**src/rtl/bin_maxpool2x2_pkg.sv**
```systemverilog
// ============================================================================
// Module   : bin_maxpool2x2_pkg
// Brief    : Shared constants, header field layout and the one-hot state
//            encoding used by the binary 2x2 max-pool stage.
// Revision : 1.0 - initial release
// ============================================================================
`default_nettype none

package bin_maxpool2x2_pkg;

    // End-of-list marker, both in the input list and the output list
    localparam logic [15:0] C_TERMINATOR = 16'h00FF;

    // Header word: map dimension lives in the low five bits
    localparam int C_HDR_LSB = 0;
    localparam int C_HDR_MSB = 4;
    localparam int C_DIM_W   = C_HDR_MSB - C_HDR_LSB + 1;

    // Dimensions the upstream conv engine can produce
    localparam logic [C_DIM_W-1:0] C_DIM_8  = 5'd8;
    localparam logic [C_DIM_W-1:0] C_DIM_10 = 5'd10;
    localparam logic [C_DIM_W-1:0] C_DIM_14 = 5'd14;

    // One-hot states, matching the other compute stages
    typedef enum logic [4:0] {
        S_IDLE = 5'b00001,
        S_HDR  = 5'b00010,
        S_ROWA = 5'b00100,
        S_ROWB = 5'b01000,
        S_TERM = 5'b10000
    } state_t;

    // True for the dimensions this stage knows how to pool
    function automatic logic dim_is_legal(input logic [C_DIM_W-1:0] dim);
        return (dim == C_DIM_8) || (dim == C_DIM_10) || (dim == C_DIM_14);
    endfunction

endpackage

`default_nettype wire

```
**src/rtl/bin_maxpool2x2_if.sv**
```systemverilog
// ============================================================================
// Module   : bin_maxpool2x2_if
// Brief    : Run/busy handshake plus single-port SRAM read and write buses
//            of the max-pool stage. slave = the pool stage, master = the
//            controller/SRAM side.
// Revision : 1.0 - initial release
// ============================================================================
`default_nettype none

interface bin_maxpool2x2_if #(
    parameter int ADDR_W = 12,
    parameter int DATA_W = 16
);

    logic              dut_run;
    logic              dut_busy;
    logic [ADDR_W-1:0] dut_sram_read_address;
    logic [DATA_W-1:0] sram_dut_read_data;
    logic [ADDR_W-1:0] dut_sram_write_address;
    logic [DATA_W-1:0] dut_sram_write_data;
    logic              dut_sram_write_enable;

    modport slave (
        input  dut_run,
        input  sram_dut_read_data,
        output dut_busy,
        output dut_sram_read_address,
        output dut_sram_write_address,
        output dut_sram_write_data,
        output dut_sram_write_enable
    );

    modport master (
        output dut_run,
        output sram_dut_read_data,
        input  dut_busy,
        input  dut_sram_read_address,
        input  dut_sram_write_address,
        input  dut_sram_write_data,
        input  dut_sram_write_enable
    );

endinterface

`default_nettype wire

```
**src/rtl/bin_or_pool_row.sv**
```systemverilog
// ============================================================================
// Module   : bin_or_pool_row
// Brief    : Combinational 2x2 stride-2 OR pool of two binary rows. Output
//            bit j is the OR of columns 2j and 2j+1 of both rows, kept only
//            for j < dim/2; all higher output bits are zero.
// Revision : 1.0 - initial release
// ============================================================================
`default_nettype none

module bin_or_pool_row
    import bin_maxpool2x2_pkg::*;
#(
    parameter int DATA_W = 16
) (
    input  logic [DATA_W-1:0]  i_row_a,
    input  logic [DATA_W-1:0]  i_row_b,
    input  logic [C_DIM_W-1:0] i_dim,
    output logic [DATA_W-1:0]  o_pooled
);

    localparam int C_OUT_BITS = DATA_W / 2;

    logic [C_DIM_W-1:0] w_half;

    // Dims are even, so column pair j lies inside the map exactly when j < dim/2
    assign w_half = i_dim >> 1;

    genvar j;
    generate
        for (j = 0; j < C_OUT_BITS; j++) begin : g_pool
            logic w_any;
            assign w_any       = i_row_a[2*j] | i_row_a[2*j+1] | i_row_b[2*j] | i_row_b[2*j+1];
            assign o_pooled[j] = w_any & (C_DIM_W'(j) < w_half);
        end
        for (j = C_OUT_BITS; j < DATA_W; j++) begin : g_zero
            assign o_pooled[j] = 1'b0;
        end
    endgenerate

endmodule

`default_nettype wire

```
**src/rtl/bin_maxpool2x2.sv**
```systemverilog
// ============================================================================
// Module   : bin_maxpool2x2
// Brief    : Reads a list of binary feature-map frames from the conv output
//            SRAM, OR-pools each 2x2 block with stride 2 and writes a list of
//            pooled frames (header D/2 + D/2 rows) ended by 16'h00FF.
//            Reads are back-to-back: one input row is consumed per cycle,
//            one pooled word is written every second cycle.
//            Optional: define BIN_MAXPOOL_FRAME_CNT_EN to add an 8-bit
//            saturating frame_count output of frames pooled in the job.
// Revision : 1.0 - initial release
// ============================================================================
`default_nettype none

module bin_maxpool2x2
    import bin_maxpool2x2_pkg::*;
#(
    parameter int ADDR_W  = 12,
    parameter int DATA_W  = 16,
    parameter int MAX_DIM = 14
) (
    input  logic clk,
    input  logic reset,
`ifdef BIN_MAXPOOL_FRAME_CNT_EN
    output logic [7:0] frame_count,
`endif
    bin_maxpool2x2_if.slave bus
);

    localparam int C_HALF_W = C_DIM_W - 1;

    state_t              r_state;
    state_t              w_state_nxt;
    logic                r_busy;
    logic [ADDR_W-1:0]   r_rd_ptr;
    logic [ADDR_W-1:0]   r_wr_ptr;
    logic [ADDR_W-1:0]   r_wr_addr;
    logic [DATA_W-1:0]   r_wr_data;
    logic                r_wr_en;
    logic [DATA_W-1:0]   r_row_a;
    logic [C_DIM_W-1:0]  r_dim;
    logic [C_HALF_W-1:0] r_half;
    logic [C_HALF_W-1:0] r_pair_cnt;

    logic [C_DIM_W-1:0]  w_hdr_dim;
    logic                w_hdr_legal;
    logic                w_last_pair;
    logic [DATA_W-1:0]   w_pooled;

    assign w_hdr_dim   = bus.sram_dut_read_data[C_HDR_MSB:C_HDR_LSB];
    // An illegal dimension ends the list just like the terminator word does
    assign w_hdr_legal = dim_is_legal(w_hdr_dim)
                      && (int'(w_hdr_dim) <= MAX_DIM)
                      && (bus.sram_dut_read_data != DATA_W'(C_TERMINATOR));
    assign w_last_pair = (r_pair_cnt == (r_half - C_HALF_W'(1)));

    // Row B is taken straight off the read bus in ROWB, row A from the latch
    bin_or_pool_row #(
        .DATA_W (DATA_W)
    ) u_pool (
        .i_row_a  (r_row_a),
        .i_row_b  (bus.sram_dut_read_data),
        .i_dim    (r_dim),
        .o_pooled (w_pooled)
    );

    // State register
    always_ff @(posedge clk) begin
        if (reset) begin
            r_state <= S_IDLE;
        end else begin
            r_state <= w_state_nxt;
        end
    end

    // Next-state logic
    always_comb begin
        w_state_nxt = r_state;
        case (r_state)
            S_IDLE:  if (bus.dut_run) w_state_nxt = S_HDR;
            S_HDR:   w_state_nxt = w_hdr_legal ? S_ROWA : S_TERM;
            S_ROWA:  w_state_nxt = S_ROWB;
            S_ROWB:  w_state_nxt = w_last_pair ? S_HDR : S_ROWA;
            S_TERM:  w_state_nxt = S_IDLE;
            default: w_state_nxt = S_IDLE;
        endcase
    end

    // Pointers, row latch, frame bookkeeping and the registered write port
    always_ff @(posedge clk) begin
        if (reset) begin
            r_busy     <= 1'b0;
            r_rd_ptr   <= '0;
            r_wr_ptr   <= '0;
            r_wr_addr  <= '0;
            r_wr_data  <= '0;
            r_wr_en    <= 1'b0;
            r_row_a    <= '0;
            r_dim      <= '0;
            r_half     <= '0;
            r_pair_cnt <= '0;
        end else begin
            r_wr_en <= 1'b0;
            case (r_state)
                S_IDLE: begin
                    // Address 0 is already on the bus; step past it so the
                    // row after the header is requested while HDR decodes
                    if (bus.dut_run) begin
                        r_busy   <= 1'b1;
                        r_rd_ptr <= r_rd_ptr + ADDR_W'(1);
                    end
                end
                S_HDR: begin
                    r_wr_en   <= 1'b1;
                    r_wr_addr <= r_wr_ptr;
                    r_wr_ptr  <= r_wr_ptr + ADDR_W'(1);
                    if (w_hdr_legal) begin
                        r_wr_data  <= DATA_W'(w_hdr_dim[C_DIM_W-1:1]);
                        r_dim      <= w_hdr_dim;
                        r_half     <= w_hdr_dim[C_DIM_W-1:1];
                        r_pair_cnt <= '0;
                        r_rd_ptr   <= r_rd_ptr + ADDR_W'(1);
                    end else begin
                        // Stop reading; the terminator goes out during TERM
                        r_wr_data <= DATA_W'(C_TERMINATOR);
                    end
                end
                S_ROWA: begin
                    r_row_a  <= bus.sram_dut_read_data;
                    r_rd_ptr <= r_rd_ptr + ADDR_W'(1);
                end
                S_ROWB: begin
                    r_wr_en    <= 1'b1;
                    r_wr_addr  <= r_wr_ptr;
                    r_wr_data  <= w_pooled;
                    r_wr_ptr   <= r_wr_ptr + ADDR_W'(1);
                    r_pair_cnt <= r_pair_cnt + C_HALF_W'(1);
                    r_rd_ptr   <= r_rd_ptr + ADDR_W'(1);
                end
                S_TERM: begin
                    r_busy   <= 1'b0;
                    r_rd_ptr <= '0;
                    r_wr_ptr <= '0;
                end
                default: begin
                    r_busy <= 1'b0;
                end
            endcase
        end
    end

`ifdef BIN_MAXPOOL_FRAME_CNT_EN
    logic [7:0] r_frame_cnt;

    // Frames pooled in the current job, saturating, held after the job ends
    always_ff @(posedge clk) begin
        if (reset) begin
            r_frame_cnt <= '0;
        end else if ((r_state == S_IDLE) && bus.dut_run) begin
            r_frame_cnt <= '0;
        end else if ((r_state == S_ROWB) && w_last_pair && (r_frame_cnt != 8'hFF)) begin
            r_frame_cnt <= r_frame_cnt + 8'd1;
        end
    end

    assign frame_count = r_frame_cnt;
`endif

    assign bus.dut_busy               = r_busy;
    assign bus.dut_sram_read_address  = r_rd_ptr;
    assign bus.dut_sram_write_address = r_wr_addr;
    assign bus.dut_sram_write_data    = r_wr_data;
    assign bus.dut_sram_write_enable  = r_wr_en;

endmodule

`default_nettype wire

```
**src/flat_wrapper.sv**
```systemverilog
// flat-port wrapper written by rule: the top's interface ports become plain ports
module bin_maxpool2x2_flat import bin_maxpool2x2_pkg::*;
#(
    parameter int ADDR_W  = 12,
    parameter int DATA_W  = 16,
    parameter int MAX_DIM = 14
)
  (clk, reset, bus_dut_run, bus_sram_dut_read_data, bus_dut_busy, bus_dut_sram_read_address, bus_dut_sram_write_address, bus_dut_sram_write_data, bus_dut_sram_write_enable);
  bin_maxpool2x2_if #(.ADDR_W(ADDR_W), .DATA_W(DATA_W)) bus_i ();
  input  logic clk;
  input  logic reset;
  input wire logic [$bits(bus_i.dut_run)-1:0] bus_dut_run;
  input wire logic [$bits(bus_i.sram_dut_read_data)-1:0] bus_sram_dut_read_data;
  output wire logic [$bits(bus_i.dut_busy)-1:0] bus_dut_busy;
  output wire logic [$bits(bus_i.dut_sram_read_address)-1:0] bus_dut_sram_read_address;
  output wire logic [$bits(bus_i.dut_sram_write_address)-1:0] bus_dut_sram_write_address;
  output wire logic [$bits(bus_i.dut_sram_write_data)-1:0] bus_dut_sram_write_data;
  output wire logic [$bits(bus_i.dut_sram_write_enable)-1:0] bus_dut_sram_write_enable;
  assign bus_i.dut_run = bus_dut_run;
  assign bus_i.sram_dut_read_data = bus_sram_dut_read_data;
  assign bus_dut_busy = bus_i.dut_busy;
  assign bus_dut_sram_read_address = bus_i.dut_sram_read_address;
  assign bus_dut_sram_write_address = bus_i.dut_sram_write_address;
  assign bus_dut_sram_write_data = bus_i.dut_sram_write_data;
  assign bus_dut_sram_write_enable = bus_i.dut_sram_write_enable;
  bin_maxpool2x2 #(.ADDR_W(ADDR_W), .DATA_W(DATA_W), .MAX_DIM(MAX_DIM)) u_core (.clk(clk), .reset(reset), .bus(bus_i));
endmodule
```
**config.mk**
```make
export PLATFORM = asap7
export DESIGN_NAME = bin_maxpool2x2_flat
export DESIGN_NICKNAME = d
export VERILOG_FILES = /design/src/rtl/bin_maxpool2x2_pkg.sv /design/src/rtl/bin_maxpool2x2_if.sv /design/src/rtl/bin_or_pool_row.sv /design/src/rtl/bin_maxpool2x2.sv /design/src/flat_wrapper.sv
export SDC_FILE = /design/constraint.sdc
export NUM_CORES = 1
export LEC_CHECK = 0
export ABC_AREA = 1
export ABC_CLOCK_PERIOD_IN_PS = 240
export BUFFER_PORTS_ARGS = -buffer_cell BUFx4_ASAP7_75t_R
export CORE_MARGIN = 1.2
export CORE_UTILIZATION = 55
export CORNER = BC
export DETAILED_ROUTE_END_ITERATION = 6
export PLACE_DENSITY = 0.83
export RECOVER_POWER = 100
export SETUP_SLACK_MARGIN = 40.0
export SYNTH_ARGS = -nofsm -noshare
export SYNTH_HDL_FRONTEND = slang
export SYNTH_SLANG_ARGS = --single-unit
```
**constraint.sdc**
```tcl
# times in ps, capacitances in fF
create_clock -name clk -period 240 [get_ports clk]
set_clock_uncertainty 10 [all_clocks]
set_input_delay 0 -clock clk [delete_from_list [all_inputs] [get_ports clk]]
set_output_delay 0 -clock clk [all_outputs]
set_load 0.5 [all_outputs]
```
**asap7_excerpts/config.mk**
```make
# From asap7/config.mk (excerpt)
# The design's config.mk overrides what is set with ?=.
export DONT_USE_CELLS          = *x1p*_ASAP7* *xp*_ASAP7*
export DONT_USE_CELLS          += SDF* ICG*
export IO_PLACER_H             ?= M4
export IO_PLACER_V             ?= M5
export MIN_ROUTING_LAYER       ?= M2
export MIN_CLK_ROUTING_LAYER   ?= M4
export MAX_ROUTING_LAYER       ?= M7
```
**asap7_excerpts/tech.lef**
```lef
# From asap7/lef/asap7_tech_1x_201209.lef (excerpt)
LAYER M1
  TYPE ROUTING ;
  DIRECTION VERTICAL ;
  PITCH 0.036 ;
  WIDTH 0.018 ;
END M1
LAYER M2
  TYPE ROUTING ;
  DIRECTION HORIZONTAL ;
  WIDTH 0.018 ;
  PITCH 0.045 0.036 ;
END M2
LAYER M3
  TYPE ROUTING ;
  DIRECTION VERTICAL ;
  PITCH 0.036 ;
  WIDTH 0.018 ;
END M3
LAYER M4
  TYPE ROUTING ;
  DIRECTION HORIZONTAL ;
  PITCH 0.048 ;
  WIDTH 0.024 ;
END M4
LAYER M5
  TYPE ROUTING ;
  DIRECTION VERTICAL ;
  PITCH 0.048 ;
  WIDTH 0.024 ;
END M5
LAYER M6
  TYPE ROUTING ;
  DIRECTION HORIZONTAL ;
  PITCH 0.064 ;
  WIDTH 0.032 ;
END M6
LAYER M7
  TYPE ROUTING ;
  DIRECTION VERTICAL ;
  PITCH 0.064 ;
  WIDTH 0.032 ;
  TYPE ROUTING ;
  DIRECTION VERTICAL ;
END M7
# From asap7/lef/asap7sc7p5t_28_R_1x_220121a.lef (excerpt)
SITE asap7sc7p5t
  CLASS CORE ;
  SIZE 0.054 BY 0.270 ;
END asap7sc7p5t
```
**asap7_excerpts/setRC.tcl**
```tcl
# From asap7/setRC.tcl (excerpt)
# Resistance in kohm and capacitance in fF, per um of wire. Final timing uses extracted values instead.
set_layer_rc -layer M2 -resistance 4.62311E-02 -capacitance 1.84542E-01
set_layer_rc -layer M3 -resistance 3.63251E-02 -capacitance 1.53955E-01
set_layer_rc -layer M4 -resistance 2.03083E-02 -capacitance 1.89434E-01
set_layer_rc -layer M5 -resistance 1.93005E-02 -capacitance 1.71593E-01
set_layer_rc -layer M6 -resistance 1.18619E-02 -capacitance 1.76146E-01
set_layer_rc -layer M7 -resistance 1.25311E-02 -capacitance 1.47030E-01
set_wire_rc -signal -resistance 3.23151E-02 -capacitance 1.73323E-01
set_wire_rc -clock -resistance 5.13971E-02 -capacitance 1.44549E-01
```
**asap7_excerpts/cells.lib**
```liberty
/* Excerpt of the cell library that the flow read, with its values unchanged. Cells: for some kinds
   of gate, the type with the most total area after synthesis of run 1. Some cells of the worst
   setup path after synthesis of run 1 are included. Delay tables are given for some arcs of that
   path. Further tables are examples, with their first few index points only. Units and nominal
   conditions, the same in each file, are given once. Other cells, attributes and tables are
   omitted. */
/* asap7/lib/NLDM/asap7sc7p5t_AO_RVT_FF_nldm_211120.lib.gz */
library (asap7sc7p5t_AO_RVT_FF_nldm_211120) {
  delay_model : table_lookup;
  capacitive_load_unit (1,ff);
  leakage_power_unit : "1pW";
  time_unit : "1ps";
  voltage_unit : "1V";
  nom_temperature : 0;
  nom_voltage : 0.77;
  operating_conditions (PVT_0P77V_0C) {
    process : 1;
    temperature : 0;
    voltage : 0.77;
  }
  cell (AOI21x1_ASAP7_75t_R) {
    area : 0.11664;
    leakage_power () {
      value : 80.7926;
    }
    pin (Y) {
      direction : output;
      function : "(!A1 * !B) + (!A2 * !B)";
      max_capacitance : 23.04;
    }
    pin (A1) {
      direction : input;
      capacitance : 1.23979;
    }
    pin (A2) {
      direction : input;
      capacitance : 1.08977;
    }
    pin (B) {
      direction : input;
      capacitance : 1.24162;
    }
  }
}
/* asap7/lib/NLDM/asap7sc7p5t_OA_RVT_FF_nldm_211120.lib.gz */
library (asap7sc7p5t_OA_RVT_FF_nldm_211120) {
  power_lut_template (power_template_7x7_x1) {
    variable_1 : input_transition_time;
    variable_2 : total_output_net_capacitance;
  }
  cell (OA21x2_ASAP7_75t_R) {
    area : 0.10206;
    leakage_power () {
      value : 118.393;
    }
    pin (Y) {
      direction : output;
      function : "(A1 * B) + (A2 * B)";
      max_capacitance : 92.16;
      internal_power () {
        related_pin : "B";
        when : "(!A1 * A2)";
        rise_power (power_template_7x7_x1) {
          index_1 ("5, 10");
          index_2 ("1.44, 2.88, 5.76");
          values ( \
            "0.2211, 0.231332, 0.242734", \
            "0.215092, 0.224645, 0.236653" \
          );
        }
      }
    }
    pin (A1) {
      direction : input;
      capacitance : 0.618357;
    }
    pin (A2) {
      direction : input;
      capacitance : 0.64849;
    }
    pin (B) {
      direction : input;
      capacitance : 0.636321;
    }
  }
}
/* asap7/lib/NLDM/asap7sc7p5t_SIMPLE_RVT_FF_nldm_211120.lib.gz */
library (asap7sc7p5t_SIMPLE_RVT_FF_nldm_250407) {
  lu_table_template (delay_template_7x7) {
    variable_1 : input_net_transition;
    variable_2 : total_output_net_capacitance;
  }
  cell (NAND2x2_ASAP7_75t_R) {
    area : 0.1458;
    pin (Y) {
      direction : output;
      function : "(!A) + (!B)";
      max_capacitance : 92.16;
      timing () {
        related_pin : "B";
        timing_sense : negative_unate;
        timing_type : combinational;
        cell_rise (delay_template_7x7) {
          index_1 ("5, 10, 20, 40, 80, 160, 320");
          index_2 ("1.44, 2.88, 5.76, 11.52, 23.04, 46.08, 92.16");
          values ( \
            "6.34255, 8.44249, 12.4331, 20.1678, 35.4578, 65.9191, 126.773", \
            "7.92297, 10.0419, 14.0515, 21.8378, 37.182, 67.673, 128.519", \
            "10.1703, 12.9648, 17.418, 25.23, 40.6147, 71.1516, 132.055", \
            "13.4707, 17.103, 22.9483, 32.1045, 47.5638, 78.1597, 139.102", \
            "18.4065, 23.1983, 30.8732, 42.9056, 61.3501, 92.3147, 153.208", \
            "26.0384, 32.2279, 42.4121, 58.3301, 82.613, 119.963, 181.664", \
            "38.362, 46.5426, 59.8287, 80.7345, 113.105, 162.384, 237.035" \
          );
        }
      }
    }
    pin (A) {
      direction : input;
      capacitance : 2.09909;
    }
    pin (B) {
      direction : input;
      capacitance : 2.22176;
    }
  }
  cell (NOR2x1_ASAP7_75t_R) {
    area : 0.08748;
    cell_leakage_power : 45.8729;
    leakage_power () {
      value : 45.8729;
    }
    pin (Y) {
      direction : output;
      function : "(!A * !B)";
      max_capacitance : 46.08;
      timing () {
        related_pin : "B";
        timing_sense : negative_unate;
        timing_type : combinational;
        cell_fall (delay_template_7x7) {
          index_1 ("5, 10, 20, 40, 80, 160, 320");
          index_2 ("0.72, 1.44, 2.88, 5.76, 11.52, 23.04, 46.08");
          values ( \
            "5.76459, 7.58798, 11.061, 17.8188, 31.1867, 57.8425, 111.108", \
            "7.09374, 9.07232, 12.5792, 19.3799, 32.7821, 59.4597, 112.744", \
            "8.81029, 11.4265, 15.6103, 22.5113, 35.9617, 62.696, 115.993", \
            "11.1162, 14.5169, 20.0074, 28.5541, 42.3803, 69.1332, 122.453", \
            "14.1667, 18.6409, 25.8586, 37.1815, 54.4579, 82.1005, 135.469", \
            "18.2503, 24.149, 33.5791, 48.4299, 71.3225, 106.142, 161.47", \
            "23.5388, 31.4111, 43.8414, 63.4648, 93.5587, 139.744, 209.659" \
          );
        }
      }
    }
    pin (A) {
      direction : input;
      capacitance : 1.08944;
    }
    pin (B) {
      direction : input;
      capacitance : 1.10419;
    }
  }
}
/* asap7/lib/NLDM/asap7sc7p5t_SEQ_RVT_FF_nldm_220123.lib */
library (asap7sc7p5t_SEQ_RVT_FF_nldm_220123) {
  lu_table_template (delay_template_7x7) {
    variable_1 : input_net_transition;
    variable_2 : total_output_net_capacitance;
  }
  power_lut_template (passive_power_template_7x1) {
    variable_1 : input_transition_time;
  }
  cell (DFFHQNx1_ASAP7_75t_R) {
    area : 0.2916;
    leakage_power () {
      value : 150.698;
    }
    pin (QN) {
      direction : output;
      function : "IQN";
      max_capacitance : 46.08;
      timing () {
        related_pin : "CLK";
        timing_sense : non_unate;
        timing_type : rising_edge;
        cell_fall (delay_template_7x7) {
          index_1 ("5, 10, 20, 40, 80, 160, 320");
          index_2 ("0.72, 1.44, 2.88, 5.76, 11.52, 23.04, 46.08");
          values ( \
            "32.221, 35.789, 41.5655, 50.4255, 65.2031, 92.4605, 145.878", \
            "33.746, 37.3171, 43.095, 51.954, 66.7169, 93.9906, 147.409", \
            "36.461, 40.0331, 45.8049, 54.6668, 69.46, 96.7046, 150.123", \
            "40.3932, 43.9543, 49.7248, 58.5865, 73.3693, 100.627, 154.045", \
            "45.564, 49.1282, 54.8955, 63.7651, 78.5317, 105.809, 159.231", \
            "52.3004, 55.8437, 61.6145, 70.4879, 85.2735, 112.537, 165.966", \
            "60.604, 64.1543, 69.9242, 78.7897, 93.5819, 120.861, 174.31" \
          );
        }
      }
    }
    pin (CLK) {
      direction : input;
      capacitance : 0.52201;
      internal_power () {
        when : "(!D * !QN)";
        fall_power (passive_power_template_7x1) {
          index_1 ("5, 10, 20");
          values ( \
            "0.729938, 0.724046, 0.718802" \
          );
        }
      }
    }
    pin (D) {
      direction : input;
      capacitance : 0.62135;
    }
    ff (IQN,IQNN) {
      clocked_on : "CLK";
      next_state : "!D";
    }
  }
}
```
## Cells and area after synthesis of run 1, for the excerpt's cell types

Cells by type:

| library cell | count | total area (um2) |
|---|---|---|
| DFFHQNx1 | 75 | 21.870 |
| OA21x2 | 60 | 6.124 |
| NOR2x1 | 56 | 4.899 |
| AOI21x1 | 34 | 3.966 |
| NAND2x2 | 5 | 0.729 |
| types not in the excerpt (27) | 282 | 24.494 |
| total | 512 | 62.082 |

## Worst setup path after synthesis of run 1, arc by arc

OpenSTA, ideal clock, no wires.

- Path type: register to register
- Launch clock arrival: 0.0 ps

Arcs:

| library cell | pins | edges | input slew (ps) | load capacitance (fF) | cell delay (ps) | output arrival (ps) |
|---|---|---|---|---|---|---|
| DFFHQNx1 | CLK to QN | rise to fall | 0.0 | 6.51 | 50.8 | 50.8 |
| NAND2x1 | A to Y | fall to rise | 41.7 | 2.21 | 22.7 | 73.6 |
| NOR2x1 | B to Y | rise to fall | 25.8 | 2.88 | 16.9 | 90.4 |
| NAND2x2 | B to Y | fall to rise | 26.7 | 5.27 | 18.4 | 108.9 |
| OAI21x1 | B to Y | rise to fall | 22.6 | 9.25 | 28.9 | 137.8 |
| BUFx6f | A to Y | fall to fall | 47.3 | 7.39 | 24.6 | 162.3 |
| NAND3x1 | A to Y | fall to rise | 11.1 | 1.52 | 11.4 | 173.7 |
| AND3x2 | B to Y | rise to rise | 22.1 | 0.62 | 22.1 | 195.9 |

- Arrival time: 195.9 ps
- Data required time: 214.8 ps
- Slack: 18.9 ps

==> flow_metrics.env, run 1 <==
export IMPL_synth_fa_ha_area_share_pct=0
export IMPL_dr_wl_m3_um=687
export IMPL_h_tree_depth=3
export IMPL_grt_pass1_wl_um=2030
export IMPL_dr_pass1_iters=3
export IMPL_rows=38
export IMPL_fin_crit_sh_pct=91.0
export IMPL_hp_class="in -> reg"
export IMPL_globalRouteOverflowTotal=0
export IMPL_vias=4649
export IMPL_numPortBuffers=52
export IMPL_cts_tree="done"
export IMPL_synthCells=512
export IMPL_grt_max_degree=28
export IMPL_drt_iter0_drc=68
export IMPL_dieArea_um2=170
export IMPL_dp_cells=629
export IMPL_crit_cells=8
export IMPL_p_switching_mw=0.378
export IMPL_cts_buffers=9
export IMPL_r2r_end="u_core.bus.dut_busy"
export IMPL_wl_per_cell_um=1.72
export IMPL_cp_max_fo=6
export IMPL_multi_input_area_um2=34.8
export IMPL_synth_comb_area_leader="compound AO/OA/AOI/OAI gates"
export IMPL_globalRouteTotalUtil_pct=9.17
export IMPL_hold_violations=0
export IMPL_timing_fmax_mhz=4580
export IMPL_dieWidth_um=13.0
export IMPL_syn_area_per_cell_um2=0.121
export IMPL_max_vdd_ir_drop_uv=7990
export IMPL_ff2ff_setup_slack_ps=22
export IMPL_cts_root_buf="BUFx2"
export IMPL_synthXorXnorAreaFrac_pct=4.39
export IMPL_p_clk_share_pct=26.9
export IMPL_path_buf_inv=3
export IMPL_path_class="reg -> reg"
export IMPL_arrival_ps=251
export IMPL_intPower_mw=0.815
export IMPL_end_kind="flip-flop"
export IMPL_p_comb_share_pct=29.2
export IMPL_ys_ff_latch=75
export IMPL_tns_ps=0
export IMPL_via_per_inst=6.31
export IMPL_crit_chain="INVx1 > NAND2x2 > NOR2x1 > BUFx2 > NOR2x2 > BUFx2 > AND3x1 > OA21x2"
export IMPL_p_sw_share_pct=31.7
export IMPL_yosys_warnings=1
export IMPL_worst_pin_slew_ps=108
export IMPL_ios=61
export IMPL_ant_nets=0
export IMPL_crit_top_cell="BUFx2"
export IMPL_cellPowerDensity_nw_per_um2=15200
export IMPL_static_leakage_power_nw=52.9
export IMPL_wl_um=1260
export IMPL_dpl_hpwl_um=812
export IMPL_cp_endpoint="u_core.bus.dut_busy"
export IMPL_highest_layer="M5"
export IMPL_yosysSeqAreaShare_pct=35.2
export IMPL_clock_latency_ps=48
export IMPL_status="finished, final reports clean"
export IMPL_grt_pass1_vias=4570
export IMPL_rsz0062_at_grt="true"
export IMPL_fill_cells=521
export IMPL_die_h_um=13.0
export IMPL_synth_simple_area_share_pct=25.1
export IMPL_clkTransAtPathRegs_ps=28
export IMPL_setup_violations=0
export IMPL_critPathSlowestCell="DFFHQNx1"
export IMPL_max_stage_delay_ps=49
export IMPL_drv_cap=0
export IMPL_synth_cell_types=32
export IMPL_pwr_share_seq_pct=43.9
export IMPL_worst_slack_ps=21.6
export IMPL_start_util_pct=57.5
export IMPL_relSlewSlack_pct=66.2
export IMPL_r2r_cells=8
export IMPL_crit_path_start_kind="flip-flop"
export IMPL_startpoint="u_core.r_state[1]"
export IMPL_crit_family="simple AND/OR/NAND/NOR gates"
export IMPL_stdcell_count=737
export IMPL_layout_nets=675
export IMPL_synth_compound_area_share_pct=25.4
export IMPL_clkSinkCount=75
export IMPL_crit_required_ps=272
export IMPL_min_period_ps=218
export IMPL_register_area_um2=21.9
export IMPL_clockBufferDepth=2
export IMPL_syn_area_um2=62.1
export IMPL_drc=0
export IMPL_dp_slack_ps=4.03
export IMPL_m4_length_um=96
export IMPL_wl_m2_um=436
export IMPL_drv_slew=0
export IMPL_core_um2=108
export IMPL_r2r_start="u_core.r_state[1]"
export IMPL_post_route_cells_drive_above_1_share_pct=44.0
export IMPL_antennaDiodeCount=0
export IMPL_area_growth_pct=26.6
export IMPL_place_congestion=0.529
cell type report:
type	count	area share, %
multi-input combinational	320	44.3
sequential	75	27.9
timing repair buffer	154	17.4
inverter	88	5.05
tap	76	2.82
clock buffer	12	1.69
clock inverter	4	0.445
tie	8	0.445
state kept, by name, summed over array words and instances, names as in the netlist:
name and count:
u_core.r_row_a 16, u_core.bus.dut_sram_write_enable 1, u_core.r_dim 4, u_core.r_state 5, u_core.bus.dut_sram_write_data 8, u_core.bus.dut_sram_read_address 12, u_core.r_pair_cnt 4, u_core.bus.dut_sram_write_address 12
u_core.bus.dut_busy 1, u_core.r_wr_ptr 12
how the worst min path moves through the flow:
| stage | from | to | slack, ps | cells after the start |
|---|---|---|---|---|
| after floorplan | bus_sram_dut_read_data[2] | u_core.r_row_a[2] | -4 | 1 |
| final | reset | u_core.bus.dut_busy | 4 | 6 |
| after CTS | reset | u_core.bus.dut_busy | 2 | 6 |
| after global placement | bus_sram_dut_read_data[3] | u_core.r_row_a[3] | 15 | 2 |
| after detailed placement | bus_sram_dut_read_data[3] | u_core.r_row_a[3] | 15 | 2 |
| after global routing | reset | u_core.bus.dut_busy | 2 | 6 |
repair_timing:
| item | 4_1_cts | 5_1_grt |
|---|---|---|
| endpoints found under the setup margin | 52 | 40 |
| hold endpoints to repair | 53 | 0 |
| resized for setup | 24 | 10 |
| pin swaps | 9 | 5 |
| hold buffers | 55 | 0 |
| setup buffers | 27 | 8 |
| cloned | 1 | 1 |
cell usage in the layout, fill, tap and decap left out, drive strengths merged, types with 6 or more instances in the layout:
cell type  netlist  layout
AND2             9       9
AND3            16      16
AO21            14      14
AOI21           34      34
BUF             28     166
DFFHQN          75      75
INV             88      92
NAND2           50      50
NAND3           10      10
NOR2            60      60
OA21            60      60
OAI21           28      28
OR4              6       6
TIELO            1       8
XOR2            15      15
synth_stat cells:
| library cell | count | area, µm² |
|---|---|---|
| AND2x2 | 9 | 0.787 |
| AND3x1 | 15 | 1.31 |
| AND3x2 | 1 | 0.102 |
| AND4x1 | 2 | 0.204 |
| AO21x1 | 14 | 1.22 |
| AO22x1 | 2 | 0.262 |
| AOI211x1 | 1 | 0.175 |
| AOI21x1 | 34 | 3.97 |
| AOI22x1 | 1 | 0.146 |
| BUFx2 | 24 | 1.75 |
| BUFx3 | 1 | 0.0875 |
| BUFx4f | 1 | 0.117 |
| BUFx6f | 2 | 0.292 |
| DFFHQNx1 | 75 | 21.9 |
| INVx1 | 85 | 3.72 |
| INVx2 | 3 | 0.175 |
| NAND2x1 | 45 | 3.94 |
| NAND2x2 | 5 | 0.729 |
| NAND3x1 | 9 | 1.44 |
| NAND3x2 | 1 | 0.292 |
| NOR2x1 | 56 | 4.90 |
| NOR2x2 | 4 | 0.583 |
| NOR3x1 | 3 | 0.481 |
| OA211x2 | 5 | 0.583 |
| OA21x2 | 60 | 6.12 |
| OAI21x1 | 28 | 3.27 |
| OR2x2 | 1 | 0.0875 |
| OR3x1 | 1 | 0.0875 |
| OR4x1 | 6 | 0.612 |
| TIELOx1 | 1 | 0.0437 |
| XNOR2x2 | 2 | 0.321 |
| XOR2x2 | 15 | 2.41 |
worst reg2reg max path, delay by kind of cell (launching register included):
kind / cells / stage delay (ps)
compound gates: 1 / 18
flops: 1 / 49
simple gates: 4 / 74
buf+inv: 3 / 62
stage by stage:
stage | power, mW | util (%) | hold WS (ps) | area (µm²)
6_report | 1.19 | 72.8 | 3.67 | 78.6
5_1_grt | 1.22 | 72.8 | 2.08 | 78.6
4_1_cts | 1.18 | 72.4 | 1.57 | 78.2
3_5_place_dp | 0.811 | 63.7 | 15.2 | 68.9
3_3_place_gp | 0.809 | 63.7 | 15.0 | 68.9
2_1_floorplan | 0.747 | - | -4.43 | 62.8
logic make-up after synthesis:
group,count (synthesis)
XOR/XNOR,17
AO/OA/AOI/OAI,145
buffers and inverters,116
flip-flops,75
other,1
AND/OR/NAND/NOR,158
power by group through the flow:
| stage | Clock (mW) | Combinational, mW | Sequential [mW] |
|---|---|---|---|
| after CTS | 0.321 | 0.338 | 0.523 |
| after detailed placement | 0 | 0.268 | 0.542 |
| after global placement | 0 | 0.267 | 0.542 |
| after floorplan | 0 | 0.207 | 0.540 |
| final | 0.320 | 0.348 | 0.524 |
| after global routing | 0.335 | 0.363 | 0.526 |
per-layer routing:
layer | vias to the layer above | GRT usage [%]
M7 | - | 0
M6 | 0 | 0
M5 | 0 | 2.99
M4 | 48 | 2.38
M3 | 252 | 20.8
M2 | 2450 | 18.0
M1 | 1899 | -
Power figures use the tool's default switching activity.
==> inputs of run 2 (changes only) <==
- CTS_BUF_LIST: default -> BUFx8_ASAP7_75t_R
- TNS_END_PERCENT: default -> 10
==> flow_metrics.env, run 2 (same netlist as run 1, synthesis figures left out) <==
export IMPL_dieWidth_um=13.0
export IMPL_antennaDiodeCount=0
export IMPL_arrival_ps=238
export IMPL_max_vdd_ir_drop_uv=8200
export IMPL_area_growth_pct=22.7
export IMPL_r2r_cells=8
export IMPL_grt_max_degree=28
export IMPL_largest_reg_flops=16
export IMPL_numPortBuffers=52
export IMPL_dpl_hpwl_um=836
export IMPL_grt_pass1_vias=4397
export IMPL_clockBufferDepth=2
export IMPL_worst_hold_slack_ps=3.07
export IMPL_crit_required_ps=264
export IMPL_final_cell_mix="INVx1 (84), DFFHQNx1 (71), OA21x2 (60)"
export IMPL_globalRouteOverflowTotal=0
export IMPL_wl_um=1190
export IMPL_tns_ps=0
export IMPL_rsz0062_at_grt="true"
export IMPL_clkSinkCount=75
export IMPL_grt_pass1_wl_um=1980
export IMPL_dp_slack_ps=13.0
export IMPL_ant_nets=0
export IMPL_static_leakage_power_nw=50.9
export IMPL_drv_cap=0
export IMPL_status="finished, final reports clean"
export IMPL_end_kind="flip-flop"
export IMPL_cts_tree="done"
export IMPL_worst_slack_ps=25.9
export IMPL_drv_slew=0
export IMPL_cts_root_buf="BUFx8"
export IMPL_core_um2=108
export IMPL_path_class="reg -> reg"
export IMPL_worst_pin_slew_ps=75.5
export IMPL_largest_register="u_core.r_row_a"
export IMPL_cts_buffers=9
export IMPL_dr_pass1_iters=3
export IMPL_relSlewSlack_pct=76.4
export IMPL_dr_wl_m3_um=635
export IMPL_min_period_ps=214
export IMPL_vias=4453
export IMPL_holdPathStages=6
export IMPL_place_congestion=0.526
export IMPL_place_area_um2=69.0
export IMPL_timing_fmax_mhz=4670
export IMPL_hold_violations=0
export IMPL_m4_length_um=93
export IMPL_layout_commonest_cell="INVx1"
export IMPL_cellPowerDensity_nw_per_um2=16200
export IMPL_crit_path_start_kind="flip-flop"
export IMPL_fin_crit_sh_pct=89.2
export IMPL_via_per_inst=6.29
export IMPL_dieArea_um2=170
export IMPL_post_route_cells_drive_above_1_share_pct=40.7
export IMPL_h_tree_depth=3
export IMPL_start_util_pct=57.5
export IMPL_clkTransAtPathRegs_ps=12
export IMPL_wl_m2_um=420
export IMPL_rows=38
export IMPL_setup_violations=0
export IMPL_drt_iter0_drc=40
export IMPL_design_area_um2=76.2
export IMPL_cp_max_fo=5
export IMPL_drc=0
export IMPL_hp_class="in -> reg"
export IMPL_ios=61
export IMPL_die_h_um=13.0
export IMPL_wl_per_cell_um=1.68
export IMPL_clock_latency_ps=41
export IMPL_layout_nets=646
export IMPL_fill_cells=547
export IMPL_globalRouteTotalUtil_pct=9.09
[run 2: cell types whose count changed in the layout (fill, tap and decap cells not counted), moves of 4 or more]
| cell | delta |
|---|---|
| BUFx8 | +11 |
| BUFx3 | -7 |
| BUFx6f | -4 |
| BUFx2 | -28 |
[run 2: final cells by class]
cell class              count  area [µm²]  area share (%)
multi-input cells         320        34.3            45.0
flip-flops and latches     75        21.9            28.8
repair buffers            125        11.2            14.7
inverters                  88        3.94            5.17
well taps                  76        2.22            2.91
clock buffers              11        1.92            2.53
clock inverters             5       0.350           0.459
tie cells                   8       0.350           0.459
[run 2: final timing paths]
kind                                                        start                                   end  slack, ps
worst min-delay path                    bus_sram_dut_read_data[5]                     u_core.r_row_a[5]          3
worst max register to register                  u_core.r_state[2]  u_core.bus.dut_sram_write_address[9]         26
worst max-delay path                            u_core.r_state[2]  u_core.bus.dut_sram_write_address[9]         26
worst min register to register  u_core.bus.dut_sram_write_data[0]     u_core.bus.dut_sram_write_data[0]         26
[run 2: layer usage]
layer | GRT usage, % | part of all wire [%]
M2 | 17.8 | 35
M3 | 19.9 | 53
M4 | 3.29 | 7.8
M5 | 3.02 | 3.4
M6 | 0 | 0
M7 | 0 | 0
[run 2: timing repair]
item	4_1_cts	5_1_grt
pin swaps	5	6
resized for setup	8	8
cloned	0	1
hold buffers	39	0
setup buffers	13	7
hold endpoints to repair	42	0
setup endpoints to repair	50	33
[run 2: metrics by stage]
stage	utilization [%]	cells	total power, mW
finish	70.5	708	1.23
global route	70.5	708	1.27
CTS	69.9	700	1.22
detailed placement	63.9	632	0.813
global placement	63.9	632	0.810
floorplan	-	519	0.747
[run 2: worst max-delay path, cell delays in order, from the launching register on]
cell and delay, ps:
DFFHQNx2 47, BUFx6f 17, NAND3x1 22, NOR2x2 12
BUFx2 22, NOR2x2 17, BUFx2 23, OA21x2 19
OA21x2 15
[run 2: report_power, final]
| part | internal, mW | switching (mW) | total, mW |
|---|---|---|---|
| combinational | 0.143 | 0.167 | 0.310 |
| sequential | 0.511 | 0.0171 | 0.528 |
| clock | 0.216 | 0.179 | 0.395 |
